This run uses the IHP SG13G2 PDK with a modified .lib file. The gates' delay, capacitance and power values were changed, so the results differ from those of the original IHP SG13G2. The other PDK files (.lef, .gds, wire RC) are unchanged.

File: src/rtl/aftab_divider_result_stage_if.sv
// Command, divider and result handshake bundle of the AFTAB divider result stage.
// The stage itself is the slave; the command source / divider / writeback side is the master.
interface aftab_divider_result_stage_if #(
    parameter int len = 32
);
    logic           cmdValid;
    logic           cmdReady;
    logic [1:0]     funct;
    logic [len-1:0] dividendIn;
    logic [len-1:0] divisorIn;
    logic           divStart;
    logic           divDone;
    logic [len:0]   divQ;
    logic [len+1:0] divR;
    logic           resValid;
    logic           resReady;
    logic [len-1:0] result;

    modport slave (
        input  cmdValid, funct, dividendIn, divisorIn, divDone, divQ, divR, resReady,
        output cmdReady, divStart, resValid, result
    );

    modport master (
        output cmdValid, funct, dividendIn, divisorIn, divDone, divQ, divR, resReady,
        input  cmdReady, divStart, resValid, result
    );
endinterface

File: src/rtl/aftab_divider_result_stage.sv
// RV32M divide/remainder result stage: sign-corrects the unsigned divider's magnitudes,
// resolves divide-by-zero and signed overflow locally, and holds the result under valid/ready.
module aftab_divider_result_stage #(
    parameter int len = 32
) (
    input logic                           clk,
    input logic                           rst,
    aftab_divider_result_stage_if.slave   bus
);
    typedef enum logic [1:0] {IDLE, WAIT, CORRECT, HOLD} state_t;

    localparam logic [len-1:0] MIN_NEG = {1'b1, {(len-1){1'b0}}};

    state_t         state_q;
    logic           cmd_ready_q;
    logic           res_valid_q;
    logic [len-1:0] result_q;
    logic [len-1:0] q_q;
    logic [len-1:0] r_q;
    logic           is_rem_q;
    logic           sign_a_q;
    logic           sign_b_q;

    logic           accept;
    logic           is_signed;
    logic           zero_div;
    logic           ovf;
    logic           special;
    logic [len-1:0] special_result_d;
    logic [len-1:0] corr_result_d;

    // NOTE: every signal gets a value on every path through always_comb so no latch is inferred.
    always_comb begin
        is_signed = ~bus.funct[0];
        accept    = (state_q == IDLE) && bus.cmdValid;
        zero_div  = (bus.divisorIn == '0);
        ovf       = is_signed && (bus.dividendIn == MIN_NEG) && (bus.divisorIn == '1);
        special   = zero_div | ovf;

        // Divide-by-zero wins; its remainder is the raw dividend with no sign fix.
        if (zero_div) begin
            special_result_d = bus.funct[1] ? bus.dividendIn : '1;
        end else begin
            special_result_d = bus.funct[1] ? '0 : MIN_NEG;
        end

        // Quotient is negative when operand signs differ; remainder follows the dividend.
        if (is_rem_q) begin
            corr_result_d = sign_a_q ? -r_q : r_q;
        end else begin
            corr_result_d = (sign_a_q ^ sign_b_q) ? -q_q : q_q;
        end
    end

    assign bus.divStart = accept & ~special;
    assign bus.cmdReady = cmd_ready_q;
    assign bus.resValid = res_valid_q;
    assign bus.result   = result_q;

    // NOTE: sequential state uses non-blocking assignments so all registers update together.
    always_ff @(posedge clk) begin
        if (rst) begin
            state_q     <= IDLE;
            cmd_ready_q <= 1'b1;
            res_valid_q <= 1'b0;
            result_q    <= '0;
            q_q         <= '0;
            r_q         <= '0;
            is_rem_q    <= 1'b0;
            sign_a_q    <= 1'b0;
            sign_b_q    <= 1'b0;
        end else begin
            case (state_q)
                IDLE: begin
                    if (accept) begin
                        is_rem_q    <= bus.funct[1];
                        sign_a_q    <= bus.dividendIn[len-1] & is_signed;
                        sign_b_q    <= bus.divisorIn[len-1] & is_signed;
                        cmd_ready_q <= 1'b0;
                        if (special) begin
                            result_q    <= special_result_d;
                            res_valid_q <= 1'b1;
                            state_q     <= HOLD;
                        end else begin
                            state_q     <= WAIT;
                        end
                    end
                end
                WAIT: begin
                    // Only the low len bits of the divider outputs carry the magnitude.
                    if (bus.divDone) begin
                        q_q     <= bus.divQ[len-1:0];
                        r_q     <= bus.divR[len-1:0];
                        state_q <= CORRECT;
                    end
                end
                CORRECT: begin
                    result_q    <= corr_result_d;
                    res_valid_q <= 1'b1;
                    state_q     <= HOLD;
                end
                HOLD: begin
                    if (bus.resReady) begin
                        res_valid_q <= 1'b0;
                        cmd_ready_q <= 1'b1;
                        state_q     <= IDLE;
                    end
                end
                default: begin
                    state_q <= IDLE;
                end
            endcase
        end
    end
endmodule

File: src/flat_wrapper.sv
// flat-port wrapper written by rule: the top's interface ports become plain ports
module aftab_divider_result_stage_flat 
#(
    parameter int len = 32
)
  (clk, rst, bus_cmdValid, bus_funct, bus_dividendIn, bus_divisorIn, bus_divDone, bus_divQ, bus_divR, bus_resReady, bus_cmdReady, bus_divStart, bus_resValid, bus_result);
  aftab_divider_result_stage_if #(.len(len)) bus_i ();
  input logic clk;
  input logic rst;
  input wire logic [$bits(bus_i.cmdValid)-1:0] bus_cmdValid;
  input wire logic [$bits(bus_i.funct)-1:0] bus_funct;
  input wire logic [$bits(bus_i.dividendIn)-1:0] bus_dividendIn;
  input wire logic [$bits(bus_i.divisorIn)-1:0] bus_divisorIn;
  input wire logic [$bits(bus_i.divDone)-1:0] bus_divDone;
  input wire logic [$bits(bus_i.divQ)-1:0] bus_divQ;
  input wire logic [$bits(bus_i.divR)-1:0] bus_divR;
  input wire logic [$bits(bus_i.resReady)-1:0] bus_resReady;
  output wire logic [$bits(bus_i.cmdReady)-1:0] bus_cmdReady;
  output wire logic [$bits(bus_i.divStart)-1:0] bus_divStart;
  output wire logic [$bits(bus_i.resValid)-1:0] bus_resValid;
  output wire logic [$bits(bus_i.result)-1:0] bus_result;
  assign bus_i.cmdValid = bus_cmdValid;
  assign bus_i.funct = bus_funct;
  assign bus_i.dividendIn = bus_dividendIn;
  assign bus_i.divisorIn = bus_divisorIn;
  assign bus_i.divDone = bus_divDone;
  assign bus_i.divQ = bus_divQ;
  assign bus_i.divR = bus_divR;
  assign bus_i.resReady = bus_resReady;
  assign bus_cmdReady = bus_i.cmdReady;
  assign bus_divStart = bus_i.divStart;
  assign bus_resValid = bus_i.resValid;
  assign bus_result = bus_i.result;
  aftab_divider_result_stage #(.len(len)) u_core (.clk(clk), .rst(rst), .bus(bus_i));
endmodule
File: config.mk
export PLATFORM = ihp-sg13g2
export DESIGN_NAME = aftab_divider_result_stage_flat
export DESIGN_NICKNAME = d
export VERILOG_FILES = /design/src/rtl/aftab_divider_result_stage_if.sv /design/src/rtl/aftab_divider_result_stage.sv /design/src/flat_wrapper.sv
export SDC_FILE = /design/constraint.sdc
export NUM_CORES = 1
export LEC_CHECK = 0
export BUFFER_PORTS_ARGS = -buffer_cell sg13g2_buf_2
export CORE_MARGIN = 20
export CORE_UTILIZATION = 40
export DETAILED_ROUTE_END_ITERATION = 10
export HOLD_SLACK_MARGIN = 0.08
export LIB_FILES = /design/modified/sg13g2_stdcell_typ_1p20V_25C.lib
export SYNTH_ARGS = -nofsm -noshare
export SYNTH_HDL_FRONTEND = slang
export SYNTH_SLANG_ARGS = --single-unit
File: constraint.sdc
create_clock -name clk -period 1.44 [get_ports clk]
set_input_delay 0.072 -clock clk [delete_from_list [all_inputs] [get_ports clk]]
set_output_delay 0.072 -clock clk [all_outputs]
set_load 0.01 [all_outputs]
File: ihp-sg13g2_excerpts/config.mk
# Some lines of ihp-sg13g2/config.mk
# The design's config.mk overrides what is set with ?=.
export DONT_USE_CELLS += \
sg13g2_lgcp_1 \
sg13g2_sighold \
sg13g2_slgcp_1 \
sg13g2_dfrbp_2
export CORE_MARGIN ?= 17.5
export PLACE_DENSITY ?= 0.65
export MIN_ROUTING_LAYER    ?= Metal2
export MAX_ROUTING_LAYER    ?= Metal5
File: ihp-sg13g2_excerpts/tech.lef
# Some lines of ihp-sg13g2/lef/sg13g2_tech.lef
LAYER Metal2
  TYPE ROUTING ;
  DIRECTION VERTICAL ;
  PITCH 0.48 ;
  WIDTH 0.20 ;
END Metal2
LAYER Metal3
  TYPE ROUTING ;
  DIRECTION HORIZONTAL ;
  PITCH 0.42 ;
  WIDTH 0.20 ;
END Metal3
LAYER Metal4
  TYPE ROUTING ;
  DIRECTION VERTICAL ;
  PITCH 0.48 ;
  WIDTH 0.20 ;
END Metal4
LAYER Metal5
  TYPE ROUTING ;
  DIRECTION HORIZONTAL ;
  PITCH 0.42 ;
  WIDTH 0.20 ;
END Metal5
# Some lines of ihp-sg13g2/lef/sg13g2_stdcell.lef
SITE CoreSite
  CLASS CORE ;
  SIZE 0.48 BY 3.78 ;
END CoreSite
File: ihp-sg13g2_excerpts/setRC.tcl
# Some lines of ihp-sg13g2/setRC.tcl
# kohm/um and pF/um, for estimates until the routed wires are extracted.
set_layer_rc -layer Metal2 -resistance 2.53519E-03 -capacitance 1.69121E-04
set_layer_rc -layer Metal3 -resistance 1.54329E-03 -capacitance 1.82832E-04
set_layer_rc -layer Metal4 -resistance 6.31424E-04 -capacitance 1.66454E-04
set_layer_rc -layer Metal5 -resistance 6.84051E-04 -capacitance 8.57431E-05
set_wire_rc -signal -resistance 2.07259E-03 -capacitance 1.73072E-04
set_wire_rc -clock -resistance 2.48603E-03 -capacitance 1.44812E-04
File: ihp-sg13g2_excerpts/modified/cells.lib
/* modified .lib (not the original values) */
/* An excerpt, not the whole library; the values are the modified ones that the flow read. Cells:
   for some kinds of gate, the type with the most total area after synthesis (run 1). It also covers
   part of the worst setup path after layout (run 1). Delay tables are given for some arcs of that
   path, cut to the rows and columns near its slews and loads. Further tables are examples, with
   their first few index points only. Everything else is left out. */
/* /design/modified/sg13g2_stdcell_typ_1p20V_25C.lib (modified) */
library (sg13g2_stdcell_typ_1p20V_25C) {
  delay_model : table_lookup;
  capacitive_load_unit (1,pf);
  leakage_power_unit : "1pW";
  time_unit : "1ns";
  voltage_unit : "1V";
  nom_voltage : 1.2;
  power_lut_template (POWER_7x7ds1) {
    variable_1 : input_transition_time;
    variable_2 : total_output_net_capacitance;
  }
  lu_table_template (TIMING_DELAY_7x7ds1) {
    variable_1 : input_net_transition;
    variable_2 : total_output_net_capacitance;
  }
  power_lut_template (passive_POWER_7x1ds1) {
    variable_1 : input_transition_time;
  }
  cell (sg13g2_a21oi_1) {
    area : 9.072;
    cell_leakage_power : 137.372;
    pin (Y) {
      direction : "output";
      function : "!((A1*A2)+B1)";
      timing () {
        related_pin : "A2";
        timing_sense : negative_unate;
        timing_type : combinational;
        cell_fall (TIMING_DELAY_7x7ds1) {
          index_1 ("0.0186, 0.0966");
          index_2 ("0.001, 0.0234");
          values ( \
            "0.0371674, 0.117507", \
            "0.0616464, 0.149246" \
          );
        }
      }
      internal_power () {
        related_pin : "B1";
        rise_power (POWER_7x7ds1) {
          index_1 ("0.0186, 0.0966, 0.174");
          index_2 ("0.001, 0.0234");
          values ( \
            "0.00136696, 0.0016397", \
            "0.00133073, 0.00148801", \
            "0.0014246, 0.00144134" \
          );
        }
      }
    }
    pin (A1) {
      direction : "input";
      capacitance : 0.00210974;
    }
    pin (A2) {
      direction : "input";
      capacitance : 0.00213464;
    }
    pin (B1) {
      direction : "input";
      capacitance : 0.0020148;
    }
  }
  cell (sg13g2_and3_1) {
    area : 12.7008;
    cell_leakage_power : 230.259;
    pin (X) {
      direction : "output";
      function : "(A*B*C)";
      timing () {
        related_pin : "A";
        timing_sense : positive_unate;
        timing_type : combinational;
        cell_rise (TIMING_DELAY_7x7ds1) {
          index_1 ("0.0186, 0.0966");
          index_2 ("0.001, 0.0234, 0.039");
          values ( \
            "0.0970924, 0.178749, 0.226229", \
            "0.131436, 0.213643, 0.261435" \
          );
        }
      }
    }
    pin (A) {
      direction : "input";
      capacitance : 0.00220608;
    }
    pin (B) {
      direction : "input";
      capacitance : 0.00218754;
    }
    pin (C) {
      direction : "input";
      capacitance : 0.00219456;
    }
  }
  cell (sg13g2_buf_1) {
    area : 7.2576;
    cell_leakage_power : 97.079;
    pin (X) {
      direction : "output";
      function : "A";
    }
    pin (A) {
      direction : "input";
      capacitance : 0.00172018;
    }
  }
  cell (sg13g2_dfrbpq_1) {
    area : 48.9888;
    cell_leakage_power : 607.514;
    pin (Q) {
      direction : "output";
      function : "IQ";
      timing () {
        related_pin : "CLK";
        timing_sense : non_unate;
        timing_type : rising_edge;
        cell_rise (TIMING_DELAY_7x7ds1) {
          index_1 ("0.0186, 0.0966");
          index_2 ("0.001, 0.0234, 0.039");
          values ( \
            "0.134428, 0.190538, 0.22779", \
            "0.166739, 0.223344, 0.260695" \
          );
        }
      }
    }
    pin (CLK) {
      direction : "input";
      capacitance : 0.00285277;
      internal_power () {
        rise_power (passive_POWER_7x1ds1) {
          index_1 ("0.0186, 0.0966");
          values ( \
            "0.00684902, 0.00660951" \
          );
        }
      }
    }
    pin (D) {
      direction : "input";
      capacitance : 0.00146221;
    }
    pin (RESET_B) {
      direction : "input";
      capacitance : 0.00523926;
    }
    ff (IQ,IQN) {
      clear : "RESET_B'";
      clocked_on : "CLK";
      next_state : "D";
    }
  }
  cell (sg13g2_dlygate4sd3_1) {
    area : 16.3296;
    pin (X) {
      direction : "output";
      function : "A";
      timing () {
        related_pin : "A";
        timing_sense : positive_unate;
        timing_type : combinational;
        cell_fall (TIMING_DELAY_7x7ds1) {
          index_1 ("0.0186, 0.0966");
          index_2 ("0.001, 0.0234");
          values ( \
            "0.305091, 0.371494", \
            "0.341764, 0.408147" \
          );
        }
      }
    }
    pin (A) {
      direction : "input";
      capacitance : 0.00114133;
    }
  }
  cell (sg13g2_inv_1) {
    area : 5.4432;
    cell_leakage_power : 50.4026;
    pin (Y) {
      direction : "output";
      function : "!(A)";
      timing () {
        related_pin : "A";
        timing_sense : negative_unate;
        timing_type : combinational;
        cell_rise (TIMING_DELAY_7x7ds1) {
          index_1 ("0.0186, 0.0966");
          index_2 ("0.001, 0.0234");
          values ( \
            "0.0170687, 0.0704644", \
            "0.0330617, 0.105725" \
          );
        }
      }
    }
    pin (A) {
      direction : "input";
      capacitance : 0.00309685;
    }
  }
  cell (sg13g2_mux2_1) {
    area : 18.144;
    cell_leakage_power : 369.509;
    pin (X) {
      direction : "output";
      function : "(!S*A0)+(S*A1)";
      timing () {
        related_pin : "A0";
        timing_sense : positive_unate;
        timing_type : combinational;
        cell_rise (TIMING_DELAY_7x7ds1) {
          index_1 ("0.0186, 0.0966");
          index_2 ("0.001, 0.0234, 0.039");
          values ( \
            "0.0660981, 0.125182, 0.16232", \
            "0.0958103, 0.155173, 0.192392" \
          );
        }
      }
    }
    pin (A0) {
      direction : "input";
      capacitance : 0.00197419;
    }
    pin (A1) {
      direction : "input";
      capacitance : 0.00204807;
    }
    pin (S) {
      direction : "input";
      capacitance : 0.00358572;
    }
  }
  cell (sg13g2_nand2_1) {
    area : 7.2576;
    cell_leakage_power : 82.0581;
    pin (Y) {
      direction : "output";
      function : "!(A*B)";
      timing () {
        related_pin : "B";
        timing_sense : negative_unate;
        timing_type : combinational;
        cell_rise (TIMING_DELAY_7x7ds1) {
          index_1 ("0.0186, 0.0966");
          index_2 ("0.001, 0.0234");
          values ( \
            "0.0330989, 0.112796", \
            "0.0652957, 0.166841" \
          );
        }
      }
      internal_power () {
        related_pin : "B";
        rise_power (POWER_7x7ds1) {
          index_1 ("0.0186, 0.0966, 0.174");
          index_2 ("0.001, 0.0234, 0.039");
          values ( \
            "0.0015537, 0.00167122, 0.00165156", \
            "0.00143219, 0.00156279, 0.00156693", \
            "0.00152486, 0.00151367, 0.00154323" \
          );
        }
      }
    }
    pin (A) {
      direction : "input";
      capacitance : 0.00303023;
    }
    pin (B) {
      direction : "input";
      capacitance : 0.00312703;
    }
  }
  cell (sg13g2_nor2_1) {
    area : 7.2576;
    cell_leakage_power : 78.7773;
    pin (Y) {
      direction : "output";
      function : "!(A+B)";
    }
    pin (A) {
      direction : "input";
      capacitance : 0.00304068;
    }
    pin (B) {
      direction : "input";
      capacitance : 0.00291906;
    }
  }
  cell (sg13g2_nor4_1) {
    area : 10.8864;
    pin (Y) {
      direction : "output";
      function : "!(A+B+C+D)";
      timing () {
        related_pin : "B";
        timing_sense : negative_unate;
        timing_type : combinational;
        cell_rise (TIMING_DELAY_7x7ds1) {
          index_1 ("0.0186, 0.0966");
          index_2 ("0.001, 0.0234");
          values ( \
            "0.0976562, 0.332478", \
            "0.119711, 0.355614" \
          );
        }
      }
    }
    pin (A) {
      direction : "input";
      capacitance : 0.00298675;
    }
    pin (B) {
      direction : "input";
      capacitance : 0.003003;
    }
    pin (C) {
      direction : "input";
      capacitance : 0.00297233;
    }
    pin (D) {
      direction : "input";
      capacitance : 0.00283259;
    }
  }
  cell (sg13g2_o21ai_1) {
    area : 9.072;
    cell_leakage_power : 162.099;
    pin (Y) {
      direction : "output";
      function : "!((A1+A2)*B1)";
      timing () {
        related_pin : "A1";
        timing_sense : negative_unate;
        timing_type : combinational;
        cell_rise (TIMING_DELAY_7x7ds1) {
          index_1 ("0.0186, 0.0966, 0.174");
          index_2 ("0.001, 0.0234");
          values ( \
            "0.0574837, 0.192319", \
            "0.0819995, 0.220188", \
            "0.0979402, 0.244038" \
          );
        }
      }
    }
    pin (A1) {
      direction : "input";
      capacitance : 0.00279839;
    }
    pin (A2) {
      direction : "input";
      capacitance : 0.0027727;
    }
    pin (B1) {
      direction : "input";
      capacitance : 0.00266399;
    }
  }
  cell (sg13g2_or3_1) {
    area : 12.7008;
    cell_leakage_power : 131.677;
    pin (X) {
      direction : "output";
      function : "(A+B+C)";
      timing () {
        related_pin : "A";
        timing_sense : positive_unate;
        timing_type : combinational;
        cell_rise (TIMING_DELAY_7x7ds1) {
          index_1 ("0.0186, 0.0966, 0.174");
          index_2 ("0.001, 0.0234");
          values ( \
            "0.0619741, 0.126909", \
            "0.101224, 0.166538", \
            "0.127909, 0.194271" \
          );
        }
      }
    }
    pin (A) {
      direction : "input";
      capacitance : 0.00215321;
    }
    pin (B) {
      direction : "input";
      capacitance : 0.00209793;
    }
    pin (C) {
      direction : "input";
      capacitance : 0.00199456;
    }
  }
  cell (sg13g2_tiehi) {
    area : 7.2576;
    cell_leakage_power : 79.5506;
    pin (L_HI) {
      direction : "output";
      function : "1";
    }
  }
  cell (sg13g2_xnor2_1) {
    area : 14.5152;
    cell_leakage_power : 192.819;
    pin (Y) {
      direction : "output";
      function : "!(A^B)";
      timing () {
        related_pin : "A";
        timing_sense : non_unate;
        timing_type : combinational;
        cell_rise (TIMING_DELAY_7x7ds1) {
          index_1 ("0.0186, 0.0966");
          index_2 ("0.001, 0.0234, 0.039");
          values ( \
            "0.0592917, 0.203192, 0.301218", \
            "0.0893122, 0.238255, 0.336678" \
          );
        }
      }
    }
    pin (A) {
      direction : "input";
      capacitance : 0.00421634;
    }
    pin (B) {
      direction : "input";
      capacitance : 0.00381623;
    }
  }
}
(results with the modified .lib)
---- Cells and area after synthesis (run 1), for the excerpt's cell types ----
instances and area
  library cell      count  area (um^2)
  dfrbpq_1          103    5,045.8
  nand2_1           164    1,190.2
  a21oi_1           104    943.5
  o21ai_1           75     680.4
  buf_1             76     551.6
  xnor2_1           23     333.8
  nor2_1            38     275.8
  nor4_1            24     261.3
  mux2_1            11     199.6
  or3_1             15     190.5
  and3_1            13     165.1
  inv_1             26     141.5
  tiehi             1      7.3
  other types (26)  232    2,815.6
  total             905    12,802.0

---- Cell delays on the worst setup path of the routed design (run 1) ----
Extracted parasitics: loads include the wires, and delays are computed at the effective capacitance, not at the whole load.
start of the path
  kind .................................... input to register
  arrival at the input port ............... 0.0720 ns
arc by arc
  library cell   arc    edge in and out  input wire delay (ns)  slew at the input (ns)  fanout  load capacitance (pF)  arc delay (ns)
  dlygate4sd3_1  A->X   fall->fall       0.0000                 0.0001                  1       0.0054                 0.3095
  buf_2          A->X   fall->fall       0.0001                 0.0370                  2       0.0158                 0.0760
  nor4_1         D->Y   fall->rise       0.0004                 0.0311                  1       0.0076                 0.1357
  nand4_1        C->Y   rise->fall       0.0001                 0.1592                  1       0.0035                 0.1754
  buf_2          A->X   fall->fall       0.0000                 0.1074                  2       0.0205                 0.1082
  nor4_1         B->Y   fall->rise       0.0006                 0.0385                  1       0.0028                 0.1223
  a221oi_1       B1->Y  rise->fall       0.0000                 0.1123                  1       0.0026                 0.0756
  buf_2          A->X   fall->fall       0.0000                 0.0591                  5       0.0280                 0.0988
  buf_2          A->X   fall->fall       0.0005                 0.0470                  8       0.0402                 0.1074
  buf_2          A->X   fall->fall       0.0007                 0.0632                  5       0.0272                 0.0994
  nand2_1        B->Y   fall->rise       0.0007                 0.0461                  1       0.0040                 0.0563
  a21oi_1        A2->Y  rise->fall       0.0000                 0.0430                  1       0.0024                 0.0500
end of the path
  arrival time ............................ 1.4898 ns
  data required time ...................... 1.5585 ns
  setup slack ............................. 0.0687 ns

(results with the modified .lib)
==> flow_metrics.tcl, run 1 <==
set metrics [dict create \
    path_clk_slew_ps 20 \
    peakVddDrop_v 0.0127 \
    end_kind "register" \
    setup_violations 0 \
    netlist_instances 905 \
    cts_buffers 17 \
    core_mm2 0.0310 \
    syn2layout_area_growth_pct 35.5 \
    routed-wl-metal4_mm 1.22 \
    hp-class "input pin to register" \
    critPathMaxFanout 8 \
    crit_buf_inv 6 \
    worst_path_most_repeated_cell "buf_2" \
    synth-seq-area-share_pct 39.4 \
    timing.rr.end "u_core.bus.result[31]" \
    die-area_mm2 0.0479 \
    critical_path_required_ps 1560 \
    cts-root-buf "buf_8" \
    dr_wl_metal3_mm 14.9 \
    start_kind "input pin" \
    die_w_um 219 \
    synth-seq-cells 103 \
    grt_usage_pct 9.23 \
    multi_input_area_mm2 0.00663 \
    grt_max_degree 17 \
    syn_avg_cell_area_um2 14.1 \
    hold_violations 0 \
    hold_end "u_core.bus.result[23]" \
    ant_nets 0 \
    num_vias 7392 \
    drt_first_pass_iters 4 \
    clk_latency_ps 230 \
    yosys_warnings 1 \
    violations "fanout limit" \
    cpMaxStageDelayCell "dlygate4sd3_1" \
    synth_cell_types 39 \
    cpPeakStageDelay_ps 310 \
    grt_overflow 0 \
    timing.rr.start "u_core.r_q[10]" \
    drc 0 \
    routedWlPerCell_um 25.8 \
    place_hpwl_mm 27.6 \
    max_freq_mhz 729 \
    syn_area_mm2 0.0128 \
    antenna_cells 0 \
    fin_crit_ps 1370 \
    rows 46 \
    drv_cap 0 \
    die_h_um 219 \
    fillers 1768 \
    final_area_mm2 0.0173 \
    regArea_mm2 0.00505 \
    status "finished with violations" \
    setup_tns_ps 0 \
    grt_antenna_before_repair 0 \
    synth_top_area_share_pct 39.4 \
    arrival_ps 1490 \
    gp_congestion 0.593 \
    slew_viol_final 0 \
    io_buffers 169 \
    skew_ps 8.25 \
    grt_first_pass_wirelength_mm 50.2 \
    worstMarginPinSlew_ps 358 \
    nNetsFinal 1451 \
    drive_gt1_share_pct 17.5 \
    power_density_mw_per_mm2 334 \
    utilization_pct 55.9 \
    cts_tree "built" \
    wl_metal2_mm 17.9 \
    boundaryPins 173 \
    fin_crit_sh_pct 95.2 \
    r2r_slack_ps 80 \
    clock_sinks 103 \
    yosysTopAreaCell "dfrbpq_1" \
    reg2reg_depth 7 \
    tap_cells 0 \
    path_cells "dlygate4sd3_1 > buf_2 > nor4_1 > nand4_1 > buf_2 > nor4_1 > a221oi_1 > buf_2 > buf_2 > buf_2 > nand2_1 > a21oi_1" \
    start_util_pct 41.2 \
    placed_area_mm2 0.0150 \
    drv_fanout 1 \
    avgViaCountPerCell 5.60 \
    setup.worst_path.start "bus_dividendIn[8]" \
    worstHoldStart "bus_dividendIn[23]" \
    min_path_cells 5 \
    drt-initial-drc-count 383 \
    wirelength_mm 34.1 \
    crit_type "input pin to register" \
    grt_pass1_vias 7324 \
    max-clock-path-buffers 2 \
    htree_levels 4 \
    max-slew-margin-rel_pct 85.7 \
    crit_family "buffers and inverters" \
    power_leakage_nw 1230 \
    synth_area_leaders "dfrbpq_1 (39%), nand2_1 (9.3%), a21oi_1 (7.4%)" \
]
[worst max-delay path by stage]
stage	slack, ps	depth (start not counted)	endpoint
CTS	7	12	u_core.bus.result[2]
detailed placement	60	6	u_core.bus.result[24]
floorplan	200	10	u_core.bus.result[25]
finish	70	12	u_core.bus.result[1]
global placement	60	9	u_core.bus.result[31]
global route	-10	12	u_core.bus.result[7]
[flip-flops by register name, indices dropped and copies added, names as in the netlist]
| register | flops |
|---|---|
| u_core.is_rem_q | 1 |
| u_core.sign_a_q | 1 |
| u_core.bus.result | 32 |
| u_core.q_q | 32 |
| u_core.sign_b_q | 1 |
| u_core.bus.resValid | 1 |
| u_core.bus.cmdReady | 1 |
| u_core.state_q | 2 |
| u_core.r_q | 32 |
[final cells by class]
| type | instances | share of cell area [%] |
|---|---|---|
| tie | 103 | 4.31 |
| clock buffer | 17 | 4.32 |
| timing repair buffer | 397 | 22.9 |
| clock inverter | 9 | 0.282 |
| sequential | 103 | 29.1 |
| inverter | 26 | 0.816 |
| multi-input combinational | 665 | 38.2 |
[worst reg2reg max path, stage by stage (launching register included)]
cell and delay [ps]:
dfrbpq_1 150, or4_1 240, nand2b_2 220, buf_1 100, or3_1 160, mux2_1 110, or4_1 200, o21ai_1 90
[layout by cell type, fill, tap and decap left out, types with 2 or more instances in the layout]
cell type,instances
and4_1,5
inv_1,35
nand2_1,163
nor3_1,17
a221oi_1,10
nor4_2,14
a21oi_1,104
nand3b_1,6
nand2_2,3
or3_1,15
dlygate4sd3_1,84
nand2b_2,2
nor2_1,38
nand4_1,20
tiehi,103
buf_1,129
and2_1,9
buf_2,184
nor2b_1,4
nor4_1,19
mux2_1,11
and3_1,13
nand2b_1,18
or2_1,5
o21ai_1,75
xor2_1,11
or4_1,13
a22oi_1,10
nor3_2,5
xnor2_1,23
dfrbpq_1,103
buf_16,16
a21o_1,14
nand3_1,32
[power breakdown]
part,switching [mW],internal (mW)
registers,0.0812,2.52
clock network,0.827,1.21
logic,0.660,0.483
total,1.57,4.22
[synthesized netlist by cell type (all sizes together)]
cell type	instances
nor3	22
and3	13
nor2b	4
xnor2	23
a221oi	10
and2	10
mux2	12
nand3b	6
or3	16
or4	14
a21o	14
buf	110
nor4	33
a22oi	10
nand3	32
nand2b	20
dfrbpq	103
nand4	20
tiehi	1
o21ai	75
a21oi	105
nand2	166
nor2	38
or2	6
inv	26
xor2	11
and4	5
[through the flow]
| stage | setup WS, ps | instances | hold slack (ps) | power, mW |
|---|---|---|---|---|
| after CTS | 6.77 | 1313 | 86.1 | 5.81 |
| after detailed placement | 56.2 | 1203 | 227 | 3.62 |
| after global routing | -13.7 | 1320 | 106 | 6.08 |
| after floorplan | 196 | 1007 | 166 | 3.26 |
| after global placement | 62.0 | 1203 | 226 | 3.60 |
| final | 68.7 | 1320 | 108 | 5.79 |
[cell families after synthesis]
kind of cell              share of synthesized area, %
AOI/OAI and AO/OA                                 16.2
xor gates and xnor gates                          3.85
buffers and inverters                             9.25
DFF                                               39.4
muxes                                             1.71
other                                           0.0567
and+or+nand+nor                                   29.5
[what timing repair did]
item	CTS	global route
resized for setup	0	14
setup endpoints to repair	0	30
setup buffers	0	7
endpoints found under the hold margin	81	0
hold buffers	84	0
[metal layers]
metal   share of wire (%)  track usage [%]  vias up
Metal1                  -                -     3913
Metal2                 53             23.3     3287
Metal3                 44             14.4      190
Metal4                3.6            0.239        2
Metal5              0.032                0        -
(Power assumes the default switching activity.)
==> inputs of run 2 (changes only) <==
--- a/config.mk
+++ b/config.mk
@@ -11,6 +11,7 @@
 export DETAILED_ROUTE_END_ITERATION = 10
 export HOLD_SLACK_MARGIN = 0.08
 export LIB_FILES = /design/modified/sg13g2_stdcell_typ_1p20V_25C.lib
+export SKIP_CTS_REPAIR_TIMING = 1
 export SYNTH_ARGS = -nofsm -noshare
 export SYNTH_HDL_FRONTEND = slang
 export SYNTH_SLANG_ARGS = --single-unit
==> constraint.sdc (replaced) <==
create_clock -name clk -period 1.44 [get_ports clk]
set_input_delay 0.36 -clock clk [delete_from_list [all_inputs] [get_ports clk]]
set_output_delay 0.36 -clock clk [all_outputs]
set_load 0.01 [all_outputs]
(results with the modified .lib)
==> run 2 against run 1 <==
  * The run ends with fanout limit, setup timing unresolved
  * Worst hold slack better by 150 ps
  * Sequential share of layout area is 1.3 points higher
  * Global-route usage is 0.077 points lower
  * Clock-buffer cell count stayed put
  * Fmax is 12% lower
  * Clock skew is 2.7 ps lower
  * Worst setup slack worse by 190 ps
  * Combinational power is 7% lower
  * Critical endpoint is now bus_divStart
==> flow_metrics.tcl, run 2 (synthesized netlist as in run 1, its figures left out) <==
set metrics [dict create \
    hold_ws_ps 258 \
    grt_overflow 0 \
    grt_pass1_vias 7330 \
    avgViaCountPerCell 5.63 \
    boundaryPins 173 \
    hold_end "u_core.bus.result[24]" \
    cpPeakStageDelay_ps 210 \
    clkPwrFrac_pct 35.7 \
    cts-root-buf "buf_8" \
    clk_latency_ps 220 \
    crit_type "input pin to output port" \
    skew_ps 5.58 \
    core_mm2 0.0310 \
    drc 0 \
    rsz0062_at_grt "true" \
    timing.rr.end "u_core.bus.result[29]" \
    p_sw_share_pct 27.2 \
    antenna_cells 0 \
    wl_metal2_mm 18.1 \
    hp-class "register to register" \
    layout_common_cells "buf_2 (183), buf_1 (180), nand2_1 (164)" \
    grt_first_pass_wirelength_mm 49.8 \
    final_common_cell "buf_2" \
    tap_cells 0 \
    layout_setup_ws_ps -119 \
    clock_sinks 103 \
    status "finished with violations" \
    start_kind "input pin" \
    wirelength_mm 34.0 \
    worst_path_most_repeated_cell "buf_2" \
    r2r_slack_ps 60 \
    p_seq_share_pct 45.6 \
    path_cells "buf_2 > nand4_1 > nor4_2 > and4_1 > a21oi_2 > and2_1 > buf_2" \
    htree_levels 4 \
    die-area_mm2 0.0479 \
    ant_nets 0 \
    regArea_mm2 0.00505 \
    start_util_pct 41.2 \
    nNetsFinal 1427 \
    drive_gt1_share_pct 18.7 \
    critical_path_required_ps 1080 \
    die_w_um 219 \
    cts_buffers 17 \
    drv_fanout 1 \
    fillers 1851 \
    multi_input_area_mm2 0.00667 \
    arrival_ps 1200 \
    grt_max_degree 17 \
    dr_wl_metal3_mm 14.9 \
    utilization_pct 53.6 \
    p_comb_share_pct 18.6 \
    reg2reg_depth 7 \
    grt_usage_pct 9.15 \
    routed-wl-metal4_um 961 \
    max-clock-path-buffers 2 \
    drt_first_pass_iters 4 \
    end_kind "output port" \
    timing.rr.start "u_core.r_q[10]" \
    cts_tree "built" \
    peakVddDrop_v 0.0118 \
    crit_family "simple AND/OR/NAND/NOR gates" \
    routedWlPerCell_um 26.2 \
    max-slew-margin-rel_pct 85.5 \
    max_freq_mhz 642 \
    slew_viol_final 0 \
    crit_buf_inv 2 \
    power.switching_mw 1.55 \
    path_clk_slew_ps 20 \
    violations "fanout limit, setup timing" \
    setup_violations 2 \
    fin_crit_sh_pct 108 \
    grt_antenna_before_repair 0 \
    drt-initial-drc-count 380 \
    fin_crit_ps 1560 \
    power_density_mw_per_mm2 343 \
    cpMaxStageDelayCell "and4_1" \
    drv_cap 0 \
    min_path_cells 2 \
    power_leakage_nw 1270 \
    critPathMaxFanout 2 \
    syn2layout_area_growth_pct 29.9 \
    io_buffers 169 \
    worstMarginPinSlew_ps 365 \
    place_hpwl_mm 28.4 \
    num_vias 7296 \
    rows 46 \
    gp_congestion 0.582 \
    die_h_um 219 \
    worstHoldStart "u_core.bus.result[24]" \
    hold_violations 0 \
    intPower_mw 4.16 \
]
## run 2: worst max path at each step
stage | start | end | slack [ps] | depth (start not counted)
2_1_floorplan | bus_divisorIn[9] | u_core.bus.result[26] | 70 | 9
3_3_place_gp | bus_divisorIn[19] | u_core.bus.result[29] | -220 | 9
3_5_place_dp | bus_divisorIn[19] | u_core.bus.result[29] | -200 | 9
4_1_cts | bus_dividendIn[22] | bus_divStart | -170 | 7
5_1_grt | bus_divisorIn[18] | bus_divStart | -180 | 7
6_report | bus_divisorIn[18] | bus_divStart | -120 | 7
## run 2: final cells by class
cell class,instances,share of cell area [%]
Sequential cell,103,30.3
Clock inverter,9,0.295
Inverter,26,0.851
Tie cell,103,4.50
Clock buffer,17,4.51
Timing Repair Buffer,373,19.4
Multi-Input combinational cell,665,40.1
## run 2: metrics by stage
step           area, um2  instances  power, mW  worst slack [ps]  setup TNS, ps
2_1_floorplan      13500       1007       3.26              65.8              0
3_3_place_gp       15500       1265       3.62              -219          -4160
3_5_place_dp       15500       1265       3.64              -199          -4770
4_1_cts            16300       1291       5.72              -172           -172
5_1_grt            16600       1296       5.99              -182           -629
6_report           16600       1296       5.71              -119           -122
## run 2: power groups by stage
stage                     Combinational, mW  Clock [mW]  Sequential, mW
after floorplan                       0.669           0            2.59
after global placement                 1.00           0            2.62
after detailed placement               1.02           0            2.62
after CTS                              1.03        2.09            2.61
after global routing                   1.19        2.19            2.62
final                                  1.06        2.04            2.61
## run 2: layer usage
layer	global-route usage, %	vias up	share of wire (%)
Metal5	0	-	0.15
Metal4	0.193	4	2.8
Metal3	14.7	160	44
Metal2	22.6	3267	53
Metal1	-	3865	-
## run 2: worst register-to-register path, delay by kind of cell (launching register included)
family | cells | stage delay (ps)
AND/OR/NAND/NOR | 5 | 960
AO/OA/AOI/OAI | 1 | 60
flip-flops | 1 | 140
buffers and inverters | 1 | 120
==> inputs of run 3 (changes only) <==
--- a/config.mk
+++ b/config.mk
@@ -11,6 +11,7 @@
 export DETAILED_ROUTE_END_ITERATION = 10
 export HOLD_SLACK_MARGIN = 0.08
 export LIB_FILES = /design/modified/sg13g2_stdcell_typ_1p20V_25C.lib
+export RECOVER_POWER = 50
 export SKIP_CTS_REPAIR_TIMING = 1
 export SYNTH_ARGS = -nofsm -noshare
 export SYNTH_HDL_FRONTEND = slang
(results with the modified .lib)
==> run 3 against run 2 <==
  * Clock power barely moved
  * Critical path type unchanged
  * Core utilization fell by 0.23 points
  * First-iteration DRC count fell by 4.7%
  * Sequential power barely moved
  * Highest routed layer unchanged
  * Register-to-register slack barely moved
  * Critical endpoint unchanged
  * Worst hold slack got worse by 1.5 ps
  * Global-route usage did not move
  * Fmax rose by 0.18%
  * The flow still finishes with violations (fanout limit, setup timing)
==> flow_metrics.tcl, run 3 (synthesized netlist as in run 1, its figures left out) <==
set metrics [dict create \
    die_h_um 219 \
    fin_crit_sh_pct 108 \
    max_freq_mhz 643 \
    ant_nets 0 \
    cts_tree "built" \
    critical_path_required_ps 1080 \
    r2r_slack_ps 60 \
    power.switching_mw 1.55 \
    critPathMaxFanout 2 \
    max-clock-path-buffers 2 \
    end_kind "output port" \
    clkPwrFrac_pct 35.8 \
    nNetsFinal 1427 \
    io_buffers 169 \
    path_clk_slew_ps 20 \
    crit_type "input pin to output port" \
    clk_latency_ps 220 \
    drv_cap 0 \
    worstMarginPinSlew_ps 366 \
    start_kind "input pin" \
    slew_viol_final 0 \
    layout_setup_ws_ps -116 \
    place_hpwl_mm 28.4 \
    start_util_pct 41.2 \
    final_common_cell "buf_1" \
    max-slew-margin-rel_pct 85.4 \
    core_mm2 0.0310 \
    grt_overflow 0 \
    grt_pass1_vias 7330 \
    grt_antenna_before_repair 0 \
    gp_congestion 0.582 \
    hold_end "u_core.bus.result[29]" \
    rsz0062_at_grt "true" \
    grt_first_pass_wirelength_mm 49.8 \
    syn2layout_area_growth_pct 29.3 \
    setup_tns_ps -116 \
    violations "fanout limit, setup timing" \
    dpl_worst_slack_ps -199 \
    htree_levels 4 \
    routedWlPerCell_um 26.2 \
    drt_first_pass_iters 4 \
    power_density_mw_per_mm2 344 \
    wirelength_mm 33.9 \
    fin_crit_ps 1560 \
    clock_sinks 103 \
    avgViaCountPerCell 5.65 \
    tap_cells 0 \
    timing.rr.end "u_core.bus.result[29]" \
    hp-class "register to register" \
    grt_usage_pct 9.15 \
    drc 0 \
    skew_ps 6.22 \
    die_w_um 219 \
    worstHoldStart "u_core.bus.result[29]" \
    drv_fanout 1 \
    cts_buffers 17 \
    drt-initial-drc-count 362 \
    setup_violations 1 \
    hold_violations 0 \
    status "finished with violations" \
    intPower_mw 4.15 \
    peakVddDrop_v 0.0119 \
    p_comb_share_pct 18.5 \
    p_sw_share_pct 27.2 \
    p_seq_share_pct 45.7 \
    power_leakage_nw 1270 \
    min_path_cells 2 \
    boundaryPins 173 \
    grt_max_degree 17 \
    timing.rr.start "u_core.r_q[17]" \
    arrival_ps 1200 \
    die-area_mm2 0.0479 \
    rows 46 \
    reg2reg_depth 7 \
    antenna_cells 0 \
    layout_common_cells "buf_1 (219), nand2_1 (164), buf_2 (144)" \
    drive_gt1_share_pct 15.7 \
    num_vias 7322 \
    cts-root-buf "buf_8" \
]
run 3: changes by cell type in the layout (fill, tap and decap cells not counted):
| cell | before | now |
|---|---|---|
| buf_1 | 180 | 219 |
| buf_2 | 183 | 144 |
run 3: power by group through the flow:
stage | Combinational [mW] | Clock (mW) | Sequential, mW
floorplan | 0.669 | 0 | 2.59
CTS | 1.03 | 2.09 | 2.61
global placement | 1.00 | 0 | 2.62
finish | 1.05 | 2.04 | 2.61
global route | 1.18 | 2.19 | 2.62
detailed placement | 1.02 | 0 | 2.62
run 3: critical path, cell delays in order:
cell and delay [ps]:
buf_2 50, nand4_1 200, nor4_2 170, and4_1 210
a21oi_2 50, and2_1 80, buf_2 70
run 3: cell type report:
class,count,area [um2]
fill,1876,14500
clock inverter,9,49.0
tie,103,748
sequential,103,5050
timing repair buffer,373,3160
clock buffer,17,749
multi-input combinational,665,6670
inverter,26,142
run 3: per-stage QoR:
step / total power [mW] / hold slack, ps / std cells / cell area, um2 / util (%)
after floorplan: 3.26 / 244 / 1007 / 13500 / -
after global placement: 3.62 / 249 / 1265 / 15500 / 50.0
after detailed placement: 3.64 / 254 / 1265 / 15500 / 50.0
after CTS: 5.72 / 260 / 1291 / 16300 / 52.5
after global routing: 5.98 / 262 / 1296 / 16600 / 53.3
final: 5.70 / 256 / 1296 / 16600 / 53.3
run 3: how the worst max path moves through the flow:
stage,endpoint,slack [ps],cells past startpoint,startpoint
6_report,bus_divStart,-120,7,bus_divisorIn[18]
5_1_grt,bus_divStart,-180,7,bus_divisorIn[18]
4_1_cts,bus_divStart,-170,7,bus_dividendIn[22]
3_5_place_dp,u_core.bus.result[29],-200,9,bus_divisorIn[19]
3_3_place_gp,u_core.bus.result[29],-220,9,bus_divisorIn[19]
2_1_floorplan,u_core.bus.result[26],70,9,bus_divisorIn[9]
run 3: metal layers:
| layer | track usage, % | share of wire [%] | vias up | wire length [um] |
|---|---|---|---|---|
| Metal2 | 22.6 | 52 | 3273 | 17800 |
| Metal5 | 0 | 0.18 | - | 62 |
| Metal3 | 14.7 | 44 | 178 | 14900 |
| Metal4 | 0.193 | 3.5 | 5 | 1190 |
| Metal1 | - | - | 3866 | - |
